==> src/rtl/sw_panel_ctrl.sv <==
// rtl/sw_panel_ctrl.sv - stopwatch front-panel controller: debounced commands, run/pause/edit FSM, lap view select
// Optional PANEL_BLINK_EN builds the edit-digit blink generator.
module sw_panel_ctrl #(
    parameter logic [15:0] DEB_CYCLES   = 16'd50000,
    parameter logic [31:0] LAP_HOLD     = 32'd300000000,
    parameter logic [31:0] BLINK_CYCLES = 32'd25000000
) (
    input  logic       clk,
    input  logic       rst,
    input  logic       btn_ss,
    input  logic       btn_lap,
    input  logic       btn_clr,
    input  logic       btn_set,
    input  logic       btn_inc,
    output logic       start,
    output logic       stop,
    output logic       lap,
    output logic       clr,
    output logic       load,
    output logic [3:0] load_ms_hr,
    output logic [3:0] load_ls_hr,
    output logic [3:0] load_ms_min,
    output logic [3:0] load_ls_min,
    output logic [1:0] ctrl_state,
    output logic [1:0] edit_digit,
    output logic       disp_sel,
    output logic       edit_blink
);

    typedef enum logic [1:0] {
        ST_IDLE  = 2'd0,
        ST_RUN   = 2'd1,
        ST_PAUSE = 2'd2,
        ST_EDIT  = 2'd3
    } state_t;

    // Button lanes: 0=ss 1=lap 2=clr 3=set 4=inc
    logic [4:0]  raw;
    logic [4:0]  sync1_q, sync1_d, sync2_q, sync2_d;
    logic [4:0]  deb_q, deb_d, deb_prev_q, deb_prev_d, ev_q, ev_d;
    logic [15:0] cnt_q [5];
    logic [15:0] cnt_d [5];

    assign raw = {btn_inc, btn_set, btn_clr, btn_lap, btn_ss};

    always_comb begin
        sync1_d    = raw;
        sync2_d    = sync1_q;
        deb_d      = deb_q;
        deb_prev_d = deb_q;
        ev_d       = deb_q & ~deb_prev_q;
        for (int i = 0; i < 5; i++) begin
            cnt_d[i] = 16'd0;
            if (sync2_q[i] != deb_q[i]) begin
                if (cnt_q[i] == DEB_CYCLES - 16'd1) begin
                    deb_d[i] = sync2_q[i];
                end else begin
                    cnt_d[i] = cnt_q[i] + 16'd1;
                end
            end
        end
    end

    always_ff @(posedge clk) begin
        if (rst) begin
            sync1_q    <= '0;
            sync2_q    <= '0;
            deb_q      <= '0;
            deb_prev_q <= '0;
            ev_q       <= '0;
            for (int i = 0; i < 5; i++) cnt_q[i] <= '0;
        end else begin
            sync1_q    <= sync1_d;
            sync2_q    <= sync2_d;
            deb_q      <= deb_d;
            deb_prev_q <= deb_prev_d;
            ev_q       <= ev_d;
            for (int i = 0; i < 5; i++) cnt_q[i] <= cnt_d[i];
        end
    end

    // Only the highest-priority event of a cycle survives: clr > set > ss > lap > inc
    logic e_clr, e_set, e_ss, e_lap, e_inc;
    assign e_clr = ev_q[2];
    assign e_set = ev_q[3] & ~ev_q[2];
    assign e_ss  = ev_q[0] & ~ev_q[2] & ~ev_q[3];
    assign e_lap = ev_q[1] & ~ev_q[0] & ~ev_q[2] & ~ev_q[3];
    assign e_inc = ev_q[4] & ~ev_q[1] & ~ev_q[0] & ~ev_q[2] & ~ev_q[3];

    state_t      state_q, state_d, ret_q, ret_d;
    logic        start_q, start_d, stop_q, stop_d, lap_q, lap_d;
    logic        clr_q, clr_d, load_q, load_d;
    logic        disp_q, disp_d, hold_q, hold_d;
    logic [31:0] lap_cnt_q, lap_cnt_d;
    logic [1:0]  digit_q, digit_d;
    logic [3:0]  e_mshr_q, e_mshr_d, e_lshr_q, e_lshr_d;
    logic [3:0]  e_mmin_q, e_mmin_d, e_lmin_q, e_lmin_d;
    logic [3:0]  ld_mshr_q, ld_mshr_d, ld_lshr_q, ld_lshr_d;
    logic [3:0]  ld_mmin_q, ld_mmin_d, ld_lmin_q, ld_lmin_d;
    logic        enter_edit;

    always_comb begin
        state_d    = state_q;
        ret_d      = ret_q;
        start_d    = 1'b0;
        stop_d     = 1'b0;
        lap_d      = 1'b0;
        clr_d      = 1'b0;
        load_d     = 1'b0;
        disp_d     = disp_q;
        hold_d     = hold_q;
        lap_cnt_d  = lap_cnt_q;
        digit_d    = digit_q;
        e_mshr_d   = e_mshr_q;
        e_lshr_d   = e_lshr_q;
        e_mmin_d   = e_mmin_q;
        e_lmin_d   = e_lmin_q;
        ld_mshr_d  = ld_mshr_q;
        ld_lshr_d  = ld_lshr_q;
        ld_mmin_d  = ld_mmin_q;
        ld_lmin_d  = ld_lmin_q;
        enter_edit = 1'b0;

        // Lap-view hold timer; a lap event below overrides an expiry in the same cycle
        if (hold_q) begin
            if (lap_cnt_q == 32'd0) begin
                hold_d = 1'b0;
                disp_d = 1'b0;
            end else begin
                lap_cnt_d = lap_cnt_q - 32'd1;
            end
        end

        case (state_q)
            ST_IDLE: begin
                if (e_clr) begin
                    clr_d = 1'b1;
                end else if (e_set) begin
                    enter_edit = 1'b1;
                end else if (e_ss) begin
                    start_d = 1'b1;
                    state_d = ST_RUN;
                end
            end
            ST_RUN: begin
                if (e_clr) begin
                    clr_d   = 1'b1;
                    disp_d  = 1'b0;
                    hold_d  = 1'b0;
                    state_d = ST_IDLE;
                end else if (e_ss) begin
                    stop_d  = 1'b1;
                    state_d = ST_PAUSE;
                end else if (e_lap) begin
                    lap_d     = 1'b1;
                    disp_d    = 1'b1;
                    hold_d    = 1'b1;
                    lap_cnt_d = LAP_HOLD - 32'd1;
                end
            end
            ST_PAUSE: begin
                if (e_clr) begin
                    clr_d   = 1'b1;
                    disp_d  = 1'b0;
                    hold_d  = 1'b0;
                    state_d = ST_IDLE;
                end else if (e_set) begin
                    enter_edit = 1'b1;
                end else if (e_ss) begin
                    start_d = 1'b1;
                    state_d = ST_RUN;
                end else if (e_lap) begin
                    disp_d = ~disp_q;
                    hold_d = 1'b0;
                end
            end
            default: begin
                if (e_clr) begin
                    state_d = ret_q;
                    digit_d = 2'd0;
                end else if (e_set) begin
                    if (digit_q == 2'd3) begin
                        load_d    = 1'b1;
                        ld_mshr_d = e_mshr_q;
                        ld_lshr_d = e_lshr_q;
                        ld_mmin_d = e_mmin_q;
                        ld_lmin_d = e_lmin_q;
                        state_d   = ST_PAUSE;
                        digit_d   = 2'd0;
                    end else begin
                        digit_d = digit_q + 2'd1;
                    end
                end else if (e_inc) begin
                    case (digit_q)
                        2'd0: begin
                            if (e_mshr_q >= 4'd2) begin
                                e_mshr_d = 4'd0;
                            end else begin
                                e_mshr_d = e_mshr_q + 4'd1;
                                if (e_mshr_q == 4'd1 && e_lshr_q > 4'd3) e_lshr_d = 4'd3;
                            end
                        end
                        2'd1: begin
                            if ((e_mshr_q == 4'd2 && e_lshr_q >= 4'd3) || e_lshr_q >= 4'd9)
                                e_lshr_d = 4'd0;
                            else
                                e_lshr_d = e_lshr_q + 4'd1;
                        end
                        2'd2: e_mmin_d = (e_mmin_q >= 4'd5) ? 4'd0 : e_mmin_q + 4'd1;
                        default: e_lmin_d = (e_lmin_q >= 4'd9) ? 4'd0 : e_lmin_q + 4'd1;
                    endcase
                end
            end
        endcase

        if (enter_edit) begin
            state_d  = ST_EDIT;
            ret_d    = state_q;
            digit_d  = 2'd0;
            e_mshr_d = 4'd0;
            e_lshr_d = 4'd0;
            e_mmin_d = 4'd0;
            e_lmin_d = 4'd0;
            disp_d   = 1'b0;
            hold_d   = 1'b0;
        end
    end

    always_ff @(posedge clk) begin
        if (rst) begin
            state_q   <= ST_IDLE;
            ret_q     <= ST_IDLE;
            start_q   <= 1'b0;
            stop_q    <= 1'b0;
            lap_q     <= 1'b0;
            clr_q     <= 1'b0;
            load_q    <= 1'b0;
            disp_q    <= 1'b0;
            hold_q    <= 1'b0;
            lap_cnt_q <= '0;
            digit_q   <= '0;
            e_mshr_q  <= '0;
            e_lshr_q  <= '0;
            e_mmin_q  <= '0;
            e_lmin_q  <= '0;
            ld_mshr_q <= '0;
            ld_lshr_q <= '0;
            ld_mmin_q <= '0;
            ld_lmin_q <= '0;
        end else begin
            state_q   <= state_d;
            ret_q     <= ret_d;
            start_q   <= start_d;
            stop_q    <= stop_d;
            lap_q     <= lap_d;
            clr_q     <= clr_d;
            load_q    <= load_d;
            disp_q    <= disp_d;
            hold_q    <= hold_d;
            lap_cnt_q <= lap_cnt_d;
            digit_q   <= digit_d;
            e_mshr_q  <= e_mshr_d;
            e_lshr_q  <= e_lshr_d;
            e_mmin_q  <= e_mmin_d;
            e_lmin_q  <= e_lmin_d;
            ld_mshr_q <= ld_mshr_d;
            ld_lshr_q <= ld_lshr_d;
            ld_mmin_q <= ld_mmin_d;
            ld_lmin_q <= ld_lmin_d;
        end
    end

`ifdef PANEL_BLINK_EN
    logic        blink_q, blink_d;
    logic [31:0] blink_cnt_q, blink_cnt_d;

    always_comb begin
        blink_d     = 1'b0;
        blink_cnt_d = 32'd0;
        if (state_d == ST_EDIT) begin
            if (state_q != ST_EDIT || e_set || e_inc) begin
                blink_d = 1'b1;
            end else if (blink_cnt_q == BLINK_CYCLES - 32'd1) begin
                blink_d = ~blink_q;
            end else begin
                blink_d     = blink_q;
                blink_cnt_d = blink_cnt_q + 32'd1;
            end
        end
    end

    always_ff @(posedge clk) begin
        if (rst) begin
            blink_q     <= 1'b0;
            blink_cnt_q <= '0;
        end else begin
            blink_q     <= blink_d;
            blink_cnt_q <= blink_cnt_d;
        end
    end

    assign edit_blink = blink_q;
`else
    logic unused_blink;
    assign unused_blink = ^BLINK_CYCLES;
    assign edit_blink   = 1'b0;
`endif

    assign start       = start_q;
    assign stop        = stop_q;
    assign lap         = lap_q;
    assign clr         = clr_q;
    assign load        = load_q;
    assign load_ms_hr  = ld_mshr_q;
    assign load_ls_hr  = ld_lshr_q;
    assign load_ms_min = ld_mmin_q;
    assign load_ls_min = ld_lmin_q;
    assign ctrl_state  = state_q;
    assign edit_digit  = digit_q;
    assign disp_sel    = disp_q;

endmodule

==> config.mk <==
export PLATFORM = ihp-sg13g2
export DESIGN_NAME = sw_panel_ctrl
export DESIGN_NICKNAME = d
export VERILOG_FILES = /design/src/rtl/sw_panel_ctrl.sv
export SDC_FILE = /design/constraint.sdc
export NUM_CORES = 1
export LEC_CHECK = 0
export ABC_CLOCK_PERIOD_IN_PS = 1300
export BUFFER_PORTS_ARGS = -buffer_cell sg13g2_buf_4
export CORE_UTILIZATION = 45
export CTS_CLUSTER_DIAMETER = 80
export CTS_CLUSTER_SIZE = 7
export DETAILED_ROUTE_END_ITERATION = 8
export PLACE_DENSITY = 0.66
export SLEW_MARGIN = 20
export SYNTH_ARGS = -nofsm -noshare
export SYNTH_HDL_FRONTEND = slang
export SYNTH_SLANG_ARGS = --single-unit
==> constraint.sdc <==
create_clock -name clk -period 1.3 [get_ports clk]
set_input_delay 0.13 -clock clk [delete_from_list [all_inputs] [get_ports clk]]
set_output_delay 0.13 -clock clk [all_outputs]
set_load 0.005 [all_outputs]
Yosys cells after proc, flatten, opt, wreduce, memory -nomap -nowiden
Memories as Yosys holds them, arrays and structs flattened.
Index checks and enable logic that the tools add are counted.
{"block": "op_classes", "n_lt_le_gt_ge": 6, "n_addsub": 11, "mux": 72, "n_eq_ne": 21, "n_bitwise": 27, "n_reduce_logical": 31}
{"op": "16-bit 2-to-1 mux", "n": 15}
{"op": "32-bit 2-to-1 mux", "n": 6}
{"op": "16-bit by 1-bit adder with 16-bit output, second input constant", "n": 5}
{"op": "16-bit equality test, second input constant", "n": 5}
{"op": "32-bit zero test", "n": 1}
{"op": "32-bit by 1-bit subtractor with 32-bit output, second input constant", "n": 1}
{"op": "1-bit 2-to-1 mux", "n": 28}
{"op": "2-bit 2-to-1 mux", "n": 13}
{"op": "4-bit 2-to-1 mux", "n": 6}
{"op": "4-bit by 1-bit adder with 4-bit output, second input constant", "n": 4}
{"op": "5-bit AND reduction", "n": 3}
{"op": "2-bit AND reduction", "n": 6}
{"op": "6-bit nonzero test", "n": 2}
{"op": "1-bit bitwise AND", "n": 10}
{"op": "1-bit inverter", "n": 10}
{"op": "3-bit OR reduction", "n": 3}
{"op": "4-bit by 2-bit greater-or-equal comparator with 1-bit output, second input constant", "n": 2}
{"op": "4-bit greater-or-equal comparator, second input constant", "n": 2}
{"op": "4-bit case mux with 2 select lines", "n": 1}
{"op": "4-bit AND reduction", "n": 2}
{"op": "4-bit OR reduction", "n": 2}
{"op": "7-bit AND reduction", "n": 1}
{"op": "2-bit equality test, second input constant", "n": 3}
{"op": "2-bit case mux with 3 select lines", "n": 1}
{"op": "other kinds (20)", "n": 36}
{"block": "totals", "n_memories": 1, "reg_bits": 102, "in_bits": 7, "wordCells": 197, "output_inout_bits": 27, "ram_bits": 80}
{"name": "cnt_q", "words": 5, "word_bits": 16, "read_ports": 5, "rd_clocked_by_memory_dff": 0, "wr": 5, "line": "41", "text": "logic [15:0] cnt_q [5];"}

Depth between registers and ports, before layout
Gate-level depths: netlist (run 1).
{"block": "logic_depth", "ltp_word": 9, "mapped_depth": 8, "mapped_depth_nobuf": 5}

Worst setup path before layout (run 1)
No wires, ideal clock.
{"block": "synth_timing", "path_type": "reg-to-reg", "startpoint": "register lap_cnt_q[26]", "endpoint": "register lap_cnt_q[10]", "arrival_ps": 1090, "stages_incl_launch_ff": 9, "period_less_slack_ps": 1210, "setup_time_ps": 120, "t_required_ps": 1180, "path_buffers": 3, "slack_ps": 90, "cell_sequence": "dfrbpq_1 > nor4_2 > nand4_1 > buf_2 > or3_1 > buf_2 > o21ai_1 > buf_2 > nor2_1"}
{"block": "synth_between", "elab_chain_len": 7}
{"item": "start: declaration", "line": "94", "text": "logic [31:0] lap_cnt_q, lap_cnt_d;"}
{"item": "start signal: assignment", "line": "260", "text": "lap_cnt_q <= lap_cnt_d;"}
{"item": "32-bit zero test *", "line": "126", "text": "if (lap_cnt_q == 32'd0) begin"}
{"item": "32-bit 2-to-1 mux *", "line": "126"}
{"item": "32-bit 2-to-1 mux *", "line": "125", "text": "if (hold_q) begin"}
{"item": "32-bit 2-to-1 mux", "line": "154", "text": "end else if (e_lap) begin"}
{"item": "32-bit 2-to-1 mux", "line": "151", "text": "end else if (e_ss) begin"}
{"item": "32-bit 2-to-1 mux", "line": "146", "text": "if (e_clr) begin"}
{"item": "32-bit 2-to-1 mux *", "line": "134", "text": "case (state_q)"}
Every way passes the cells marked *; elsewhere a longest branch is shown, timed or not.
A chain may end at the register's enable or synchronous reset.

Worst setup path in the final report (run 1)
{"block": "layout_timing", "startpoint": "register lap_cnt_q[20]", "endpoint": "register lap_cnt_q[16]"}
Same word-level chain as after synthesis.

==> flow_metrics.env, run 1 <==
export IMPL_grt_pass1_vias=6616
export IMPL_synth_area_um2=15700
export IMPL_drv_fanout=1
export IMPL_antenna_found_initial=0
export IMPL_drc=0
export IMPL_synth_xor_area_share_pct=8.15
export IMPL_min_from="rst"
export IMPL_slew_headroom_pct=88.2
export IMPL_cts_root_buf="buf_8"
export IMPL_finalHoldViolations=0
export IMPL_end_kind="flop"
export IMPL_cts_tree="built"
export IMPL_io_buffers=29
export IMPL_core_area_um2=33800
export IMPL_maxCapViolCount=0
export IMPL_die_area_um2=49100
export IMPL_fp_row_count=48
export IMPL_power_density_nw_per_um2=665
export IMPL_critPathLaunchType="flop"
export IMPL_yosysSeqAreaShare_pct=55.0
export IMPL_grt_pass1_wl_um=37900
export IMPL_run_status="complete, but fails checks"
export IMPL_ys_warn_count=2
export IMPL_leakage_nw=999
export IMPL_synth_comb_area_leader="simple AND/OR/NAND/NOR gates"
export IMPL_fin_crit_ns=1.26
export IMPL_min_to="cnt_q[0][67]$_SDFF_PP0_"
export IMPL_drive_gt1_share_pct=11.2
export IMPL_vias=6378
export IMPL_path_clk_slew_ns=0.03
export IMPL_hold_ws_ns=0.0169
export IMPL_synth_commonest_cells="dfrbpq_1, nor2_1, nand2_1, a21oi_1, xnor2_1"
export IMPL_hpwl_um=16400
export IMPL_ys_types=34
export IMPL_clkLatencyLatePin_ns=0.37
export IMPL_die_width_um=222
export IMPL_htreeDepth=5
export IMPL_initialDrtViolationCount=182
export IMPL_firstDrtPassIters=4
export IMPL_synth_compound_area_share_pct=6.62
export IMPL_grt_max_degree=17
export IMPL_gp_congestion=0.452
export IMPL_cts_buffers=49
export IMPL_final_net_count=1211
export IMPL_cts_sinks=176
export IMPL_yosysTopAreaCell="dfrbpq_1"
export IMPL_holdPathStages=3
export IMPL_synthSimpleGateAreaFrac_pct=25.3
export IMPL_r2r_cells=7
export IMPL_cts_buffer_depth=3
export IMPL_overflow=0
export IMPL_fmax_ghz=0.797
export IMPL_fillCellCount=1802
export IMPL_finalSetupViolations=0
export IMPL_syn_area_per_cell_um2=17.2
export IMPL_post_route_util_pct=57.5
export IMPL_vias_per_cell=5.24
export IMPL_rsz0062_at_grt="true"
export IMPL_timing_rr_end="lap_cnt_q[16]$_SDFF_PP0_"
export IMPL_required_ns=1.56
export IMPL_ys_flop_type="dfrbpq_1"
export IMPL_hp_class="primary input to flop"
export IMPL_initial_core_util_pct=46.4
export IMPL_track_usage_pct=6.33
export IMPL_slew_violations=0
export IMPL_synthTopCellsByArea="dfrbpq_1, nor2_1, xnor2_1"
export IMPL_wl_um=22700
export IMPL_violations="fanout limit"
export IMPL_nWellTaps=0
export IMPL_io_pins=34
export IMPL_synth_mux_area_share_pct=0.926
export IMPL_ant_nets=0
export IMPL_syn_inst=913
export IMPL_syn_to_final_growth_pct=24.1
export IMPL_crit_path_max_fanout=5
export IMPL_fin_skew_ns=0.00470
export IMPL_r2r_slack_ns=0.04
export IMPL_die_h_um=222
export IMPL_synth_top_cell_area_share_pct=55.0
export IMPL_totalPowerFinal_mw=12.9
export IMPL_yosys_register_bits=176
export IMPL_min_period_over_period_pct=96.6
export IMPL_wl_per_cell_um=18.6
export IMPL_rr_startpoint="lap_cnt_q[20]$_SDFF_PP0_"
export IMPL_arrival_ns=1.51
export IMPL_crit_type="flop to flop"
export IMPL_tightest_slew_ns=0.296
export IMPL_peakVddDrop_mv=54.6
export IMPL_synth_most_common_cell="dfrbpq_1"
export IMPL_antennaDiodeCount=0
==> where the power goes <==
part / internal (mW) / total (mW) / switching (mW)
registers: 7.35 / 7.36 / 0.00666
logic: 0.0453 / 0.159 / 0.114
clock network: 3.69 / 5.41 / 1.73
==> cell type report <==
| class | count | area [µm²] | area share, % |
|---|---|---|---|
| sequential | 176 | 8640 | 44.4 |
| clock inverter | 16 | 87.1 | 0.448 |
| inverter | 20 | 109 | 0.560 |
| timing repair buffer | 127 | 1270 | 6.52 |
| multi-input combinational | 650 | 6540 | 33.6 |
| clock buffer | 49 | 1500 | 7.73 |
| tie | 180 | 1310 | 6.72 |
==> per-layer routing <==
metal	wire [µm]	global-route usage, %	part of all wire (%)
Metal2	13000	16.1	57
Metal3	9500	9.79	42
Metal4	228	0.0447	1.0
Metal5	0	0	0
==> per-stage QoR <==
stage          setup slack [ns]  TNS (ns)  instances  cell area [µm²]
2_1_floorplan            0.0903         0       1091            17000
3_3_place_gp             0.0348         0       1135            17500
3_5_place_dp            0.00655         0       1135            17500
4_1_cts                  0.0253         0       1205            19200
5_1_grt                 -0.0368    -0.191       1218            19400
6_report                 0.0448         0       1218            19400
==> sequential cells by signal (all words and copies together) (netlist names), 2 cells and up <==
signal	flops
load_ls_min	4
load_ms_min	3
load_ms_hr	2
ev_q	5
ret_q	2
e_mshr_q	2
sync1_q	5
load_ls_hr	4
deb_prev_q	5
lap_cnt_q	32
edit_digit	2
e_lshr_q	4
sync2_q	5
e_mmin_q	3
cnt_q	80
deb_prev_d	5
ctrl_state	2
e_lmin_q	4
==> critical path, cell delays in order (launching register included) <==
cell,delay (ns)
dfrbpq_2,0.19
nor3_2,0.09
buf_2,0.11
nand4_1,0.10
buf_2,0.11
or4_1,0.29
and2_1,0.13
a21o_1,0.12
==> cells in the final DEF, fill, tap and decap left out, types with 16 or more instances in the layout <==
cell type,count
a21oi_1,57
and2_1,17
buf_1,71
buf_16,16
buf_2,16
buf_4,33
buf_8,35
dfrbpq_1,168
inv_1,36
nand2_1,84
nand2b_1,17
nand3_1,27
nand4_1,30
nor2_1,122
nor2b_1,37
nor3_1,24
nor4_1,22
o21ai_1,32
tiehi,176
xnor2_1,55
xor2_1,33
==> cell families after synthesis <==
group,Yosys count
other cells,2
xor+xnor,88
buf+inv,85
compound gates,107
simple gates,447
flops,176
mux,8
==> how the worst max path moves through the flow <==
stage,from,to,depth (start not counted)
CTS,lap_cnt_q[8]$_SDFF_PP0_,lap_cnt_q[22]$_SDFF_PP0_,7
detailed placement,lap_cnt_q[1]$_SDFF_PP0_,lap_cnt_q[24]$_SDFF_PP0_,6
finish,lap_cnt_q[20]$_SDFF_PP0_,lap_cnt_q[16]$_SDFF_PP0_,7
global route,lap_cnt_q[20]$_SDFF_PP0_,lap_cnt_q[8]$_SDFF_PP0_,8
floorplan,lap_cnt_q[26]$_SDFF_PP0_,lap_cnt_q[10]$_SDFF_PP0_,8
global placement,lap_cnt_q[1]$_SDFF_PP0_,lap_cnt_q[24]$_SDFF_PP0_,6
==> timing repair <==
| action | CTS | global route |
|---|---|---|
| endpoints found under the setup margin | 1 | 38 |
| pin swaps | 0 | 18 |
| hold buffers | 5 | 0 |
| hold endpoints to repair | 5 | 0 |
| setup buffers | 0 | 13 |
| resized for setup | 1 | 35 |
| gates cloned | 0 | 0 |
(Power assumes the default switching activity.)
==> run 2: changes to the inputs <==
ABC_CLOCK_PERIOD_IN_PS = 1200   (was 1300)
CORE_UTILIZATION = 33   (was 45)
PLACE_DENSITY = 0.49   (was 0.66)
clock period = 1.2 ns   (was 1.3 ns; I/O delays follow)
==> flow_metrics.env, run 2 (synthesis gave the netlist of run 1 again) <==
export IMPL_run_status="complete, but fails checks"
export IMPL_violations="fanout limit, setup timing"
export IMPL_postPlaceCellArea_um2=18000
export IMPL_startpoint="lap_cnt_q[1]$_SDFF_PP0_"
export IMPL_io_pins=34
export IMPL_cts_buffers=49
export IMPL_cts_sinks=176
export IMPL_layout_commonest_cell="tiehi"
export IMPL_hp_class="primary input to flop"
export IMPL_p_comb_share_pct=1.3
export IMPL_path_clk_slew_ns=0.03
export IMPL_drc=0
export IMPL_grt_pass1_vias=6888
export IMPL_final_area_um2=20000
export IMPL_grt_max_degree=17
export IMPL_cts_buffer_depth=3
export IMPL_core_area_um2=46800
export IMPL_gp_congestion=0.474
export IMPL_wl_per_cell_um=19.1
export IMPL_slew_headroom_pct=89.8
export IMPL_p_switching_mw=2.04
export IMPL_slew_violations=0
export IMPL_io_buffers=29
export IMPL_hold_ws_ns=0.0549
export IMPL_min_from="rst"
export IMPL_final_net_count=1272
export IMPL_drive_gt1_share_pct=12.9
export IMPL_min_period_over_period_pct=102
export IMPL_worstPathCellList="nor4_2 > buf_2 > nand2b_1 > or4_1 > and2_2 > a21o_1"
export IMPL_initialDrtViolationCount=274
export IMPL_dp_slack_ns=-0.0474
export IMPL_pwr_share_clk_pct=42.0
export IMPL_nWellTaps=0
export IMPL_end_kind="flop"
export IMPL_htreeDepth=5
export IMPL_drv_fanout=1
export IMPL_wl_um=24400
export IMPL_syn_to_final_growth_pct=27.8
export IMPL_post_route_util_pct=42.7
export IMPL_antenna_found_initial=0
export IMPL_fin_crit_ns=1.23
export IMPL_clkLatencyLatePin_ns=0.38
export IMPL_switching_share_pct=14.5
export IMPL_die_width_um=253
export IMPL_fmax_ghz=0.816
export IMPL_final_cell_mix="tiehi, dfrbpq_1, buf_1, nor2_1, nand2_1"
export IMPL_crit_path_max_fanout=5
export IMPL_arrival_ns=1.49
export IMPL_firstDrtPassIters=4
export IMPL_reg_top3="cnt_q: 80 flops, lap_cnt_q: 32 flops"
export IMPL_rr_startpoint="lap_cnt_q[1]$_SDFF_PP0_"
export IMPL_overflow=0
export IMPL_critPathLaunchType="flop"
export IMPL_fp_row_count=57
export IMPL_finalSetupViolations=11
export IMPL_vias=6560
export IMPL_worst_slack_ns=-0.0256
export IMPL_finalHoldViolations=0
export IMPL_ant_nets=0
export IMPL_leakage_nw=1760
export IMPL_fillCellCount=2893
export IMPL_antennaDiodeCount=0
export IMPL_crit_type="flop to flop"
export IMPL_final_cells=1279
export IMPL_grt_pass1_wl_um=40500
export IMPL_cts_tree="built"
export IMPL_cts_root_buf="buf_8"
export IMPL_required_ns=1.46
export IMPL_fin_skew_ns=0.0137
export IMPL_crit_path_top_delay_cell="or4_1"
export IMPL_dp_cells=1198
export IMPL_initial_core_util_pct=33.4
export IMPL_maxCapViolCount=0
export IMPL_track_usage_pct=5.20
export IMPL_rsz0062_at_grt="true"
export IMPL_die_area_um2=64000
export IMPL_peakVddDrop_mv=9.60
export IMPL_slowest_delay_ns=0.28
export IMPL_seqPwrFrac_pct=56.7
export IMPL_multiInputGateArea_um2=6650
export IMPL_vias_per_cell=5.13
export IMPL_die_h_um=253
export IMPL_internal_power_mw=12.0
export IMPL_power_density_nw_per_um2=701
export IMPL_largest_reg_flops=80
export IMPL_hpwl_um=17900
export IMPL_tightest_slew_ns=0.255
export IMPL_final_seq_area_um2=8630
export IMPL_top_register="cnt_q"
==> run 2: repair_timing <==
item	CTS	global route
setup buffers	1	11
hold endpoints to repair	5	0
endpoints found under the setup margin	29	68
hold buffers	5	0
pin swaps	6	33
resized for setup	8	42
==> run 2: critical path: cells and delay by family (launching register included) <==
family                 cells  cell delay, ns
AND/OR/NAND/NOR            4            0.68
flip-flops                 1            0.19
buffers and inverters      1            0.13
AO/OA/AOI/OAI              1            0.11
==> run 2: power groups by stage <==
stage          Sequential [mW]  Combinational (mW)  Clock [mW]
6_report                  7.97               0.180        5.90
5_1_grt                   7.96               0.212        6.31
4_1_cts                   7.97               0.173        6.04
3_5_place_dp              8.04               0.162           0
3_3_place_gp              8.04               0.163           0
2_1_floorplan             8.04               0.113           0
==> run 2: worst paths after layout <==
| check | endpoint | slack [ns] | cells past startpoint |
|---|---|---|---|
| setup / recovery | lap_cnt_q[16]$_SDFF_PP0_ | -0.03 | 6 |
| hold / removal | sync1_q[2]$_SDFF_PP0_ | 0.05 | 3 |
| setup reg to reg | lap_cnt_q[16]$_SDFF_PP0_ | -0.03 | 6 |
| hold reg to reg | ev_q[3]$_SDFF_PP0_ | 0.22 | 1 |
==> run 2: final cells by class <==
type / instances / share of cell area, %
Sequential cell: 176 / 43.1
Multi-Input combinational cell: 650 / 33.2
Timing Repair Buffer: 188 / 8.69
Clock buffer: 49 / 7.51
Tie cell: 180 / 6.52
Inverter: 20 / 0.544
Clock inverter: 16 / 0.435
==> run 2: layer usage <==
layer	wire, µm	GRT usage (%)
Metal2	13100	12.3
Metal3	11000	8.82
Metal4	299	0
Metal5	11	0
==> run 2: per-stage QoR <==
stage               power, mW  TNS [ns]
finish                   14.0    -0.161
global route             14.5     -2.24
CTS                      14.2    -0.124
detailed placement       8.20    -0.452
global placement         8.20    -0.100
floorplan                8.15   -0.0273
==> run 3: changes to the inputs <==
BUFFER_PORTS_ARGS = -buffer_cell sg13g2_buf_2   (was -buffer_cell sg13g2_buf_4)
==> flow_metrics.env, run 3 (synthesis gave the netlist of run 1 again) <==
export IMPL_cts_buffers=49
export IMPL_largest_reg_flops=80
export IMPL_drive_gt1_share_pct=13.3
export IMPL_run_status="complete, but fails checks"
export IMPL_ant_nets=0
export IMPL_antennaDiodeCount=0
export IMPL_die_area_um2=64000
export IMPL_overflow=0
export IMPL_path_clk_slew_ns=0.03
export IMPL_antenna_found_initial=0
export IMPL_p_switching_mw=2.06
export IMPL_slew_headroom_pct=89.0
export IMPL_hp_class="flop to flop"
export IMPL_r2r_cells=7
export IMPL_multiInputGateArea_um2=6640
export IMPL_die_h_um=253
export IMPL_power_density_nw_per_um2=707
export IMPL_crit_path_max_fanout=7
export IMPL_io_pins=34
export IMPL_fin_skew_ns=0.00698
export IMPL_violations="fanout limit, setup timing"
export IMPL_die_width_um=253
export IMPL_top_register="cnt_q"
export IMPL_hpwl_um=17700
export IMPL_worst_slack_ns=-0.0222
export IMPL_grt_pass1_vias=6840
export IMPL_leakage_nw=1770
export IMPL_gp_congestion=0.477
export IMPL_crit_type="flop to flop"
export IMPL_initialDrtViolationCount=190
export IMPL_min_period_over_period_pct=102
export IMPL_syn_to_final_growth_pct=27.0
export IMPL_metal2_length_um=13300
export IMPL_vias_per_cell=5.14
export IMPL_final_cell_mix="tiehi, dfrbpq_1, nor2_1, buf_1, nand2_1"
export IMPL_cts_root_buf="buf_8"
export IMPL_track_usage_pct=5.16
export IMPL_nWellTaps=0
export IMPL_totalPowerFinal_mw=14.1
export IMPL_final_net_count=1274
export IMPL_holdPathStages=1
export IMPL_pwr_share_clk_pct=42.1
export IMPL_maxCapViolCount=0
export IMPL_layout_commonest_cell="tiehi"
export IMPL_dp_slack_ns=-0.0526
export IMPL_firstDrtPassIters=4
export IMPL_wl_per_cell_um=19.0
export IMPL_metal3_length_um=10900
export IMPL_finalSetupViolations=15
export IMPL_critPathLaunchType="flop"
export IMPL_cts_sinks=176
export IMPL_peakVddDrop_mv=28.2
export IMPL_cts_tree="built"
export IMPL_tightest_slew_ns=0.275
export IMPL_p_comb_share_pct=1.3
export IMPL_slew_violations=0
export IMPL_seqPwrFrac_pct=56.6
export IMPL_grt_pass1_wl_um=40100
export IMPL_fillCellCount=2909
export IMPL_final_seq_area_um2=8640
export IMPL_drc=0
export IMPL_switching_share_pct=14.6
export IMPL_rsz0062_at_grt="true"
export IMPL_arrival_ns=1.47
export IMPL_drv_fanout=1
export IMPL_htreeDepth=5
export IMPL_finalHoldViolations=0
export IMPL_clkLatencyLatePin_ns=0.37
export IMPL_grt_max_degree=17
export IMPL_reg_top3="cnt_q: 80 flops, lap_cnt_q: 32 flops"
export IMPL_internal_power_mw=12.0
export IMPL_post_route_util_pct=42.5
export IMPL_vias=6578
export IMPL_io_buffers=29
export IMPL_fmax_ghz=0.818
export IMPL_r2r_slack_ns=-0.02
export IMPL_core_area_um2=46800
export IMPL_routed_wl_metal4_um=157
export IMPL_fp_row_count=57
export IMPL_fin_crit_ns=1.22
export IMPL_required_ns=1.45
export IMPL_initial_core_util_pct=33.4
export IMPL_end_kind="flop"
export IMPL_cts_buffer_depth=3
export IMPL_wl_um=24300
[run 3: cell types whose count changed in the layout (fill, tap and decap cells not counted), sizes merged]
cell	change
dlygate4sd3	+2
[run 3: power groups by stage]
stage | combinational, mW | sequential [mW] | clock, mW
after detailed placement | 0.162 | 8.04 | 0
after CTS | 0.176 | 7.97 | 6.08
after floorplan | 0.113 | 8.04 | 0
after global placement | 0.162 | 8.04 | 0
final | 0.181 | 7.97 | 5.92
after global routing | 0.213 | 7.96 | 6.35
[run 3: layer usage]
| layer | part of all wire [%] | up-vias | GRT usage, % |
|---|---|---|---|
| Metal3 | 45 | 35 | 8.55 |
| Metal5 | 0 | - | 0 |
| Metal1 | - | 3746 | - |
| Metal4 | 0.65 | 0 | 0 |
| Metal2 | 55 | 2797 | 12.5 |
[run 3: worst max-delay path: stages (launching register included)]
cell,delay (ns)
dfrbpq_2,0.19
nor4_2,0.16
nand4_1,0.14
buf_1,0.10
or3_1,0.14
o21ai_1,0.15
buf_4,0.18
nor2_1,0.05
[run 3: what timing repair did]
| action | in CTS | in global routing |
|---|---|---|
| hold buffers | 7 | 0 |
| gates resized for setup | 14 | 41 |
| endpoints found under the hold margin | 6 | 0 |
| pin swaps | 18 | 36 |
| setup buffers | 5 | 12 |
| setup endpoints to repair | 27 | 84 |
[run 3: stage by stage]
stage / area (µm²) / TNS, ns / hold slack, ns / instances
final: 19900 / -0.114 / 0.222 / 1281
after floorplan: 17000 / -0.0273 / 0.210 / 1091
after global routing: 19900 / -2.25 / 0.230 / 1281
after CTS: 19600 / -0.248 / 0.222 / 1270
after global placement: 17800 / -0.562 / 0.217 / 1193
after detailed placement: 17800 / -0.516 / 0.219 / 1193
[run 3: worst paths after layout]
check | startpoint | to
worst max-delay path | lap_cnt_q[26]$_SDFF_PP0_ | lap_cnt_q[26]$_SDFF_PP0_
worst min-delay path | deb_prev_q[1]$_SDFF_PP0_ | ev_q[1]$_SDFF_PP0_
worst max register to register | lap_cnt_q[26]$_SDFF_PP0_ | lap_cnt_q[26]$_SDFF_PP0_
worst min register to register | deb_prev_q[1]$_SDFF_PP0_ | ev_q[1]$_SDFF_PP0_
[run 3: area by class of cell]
cell class,instances,area share (%)
inverters,20,0.547
repair buffers,190,8.14
clock buffers,49,7.56
clock inverters,16,0.438
multi-input cells,650,33.4
tie cells,180,6.56
flip-flops and latches,176,43.4
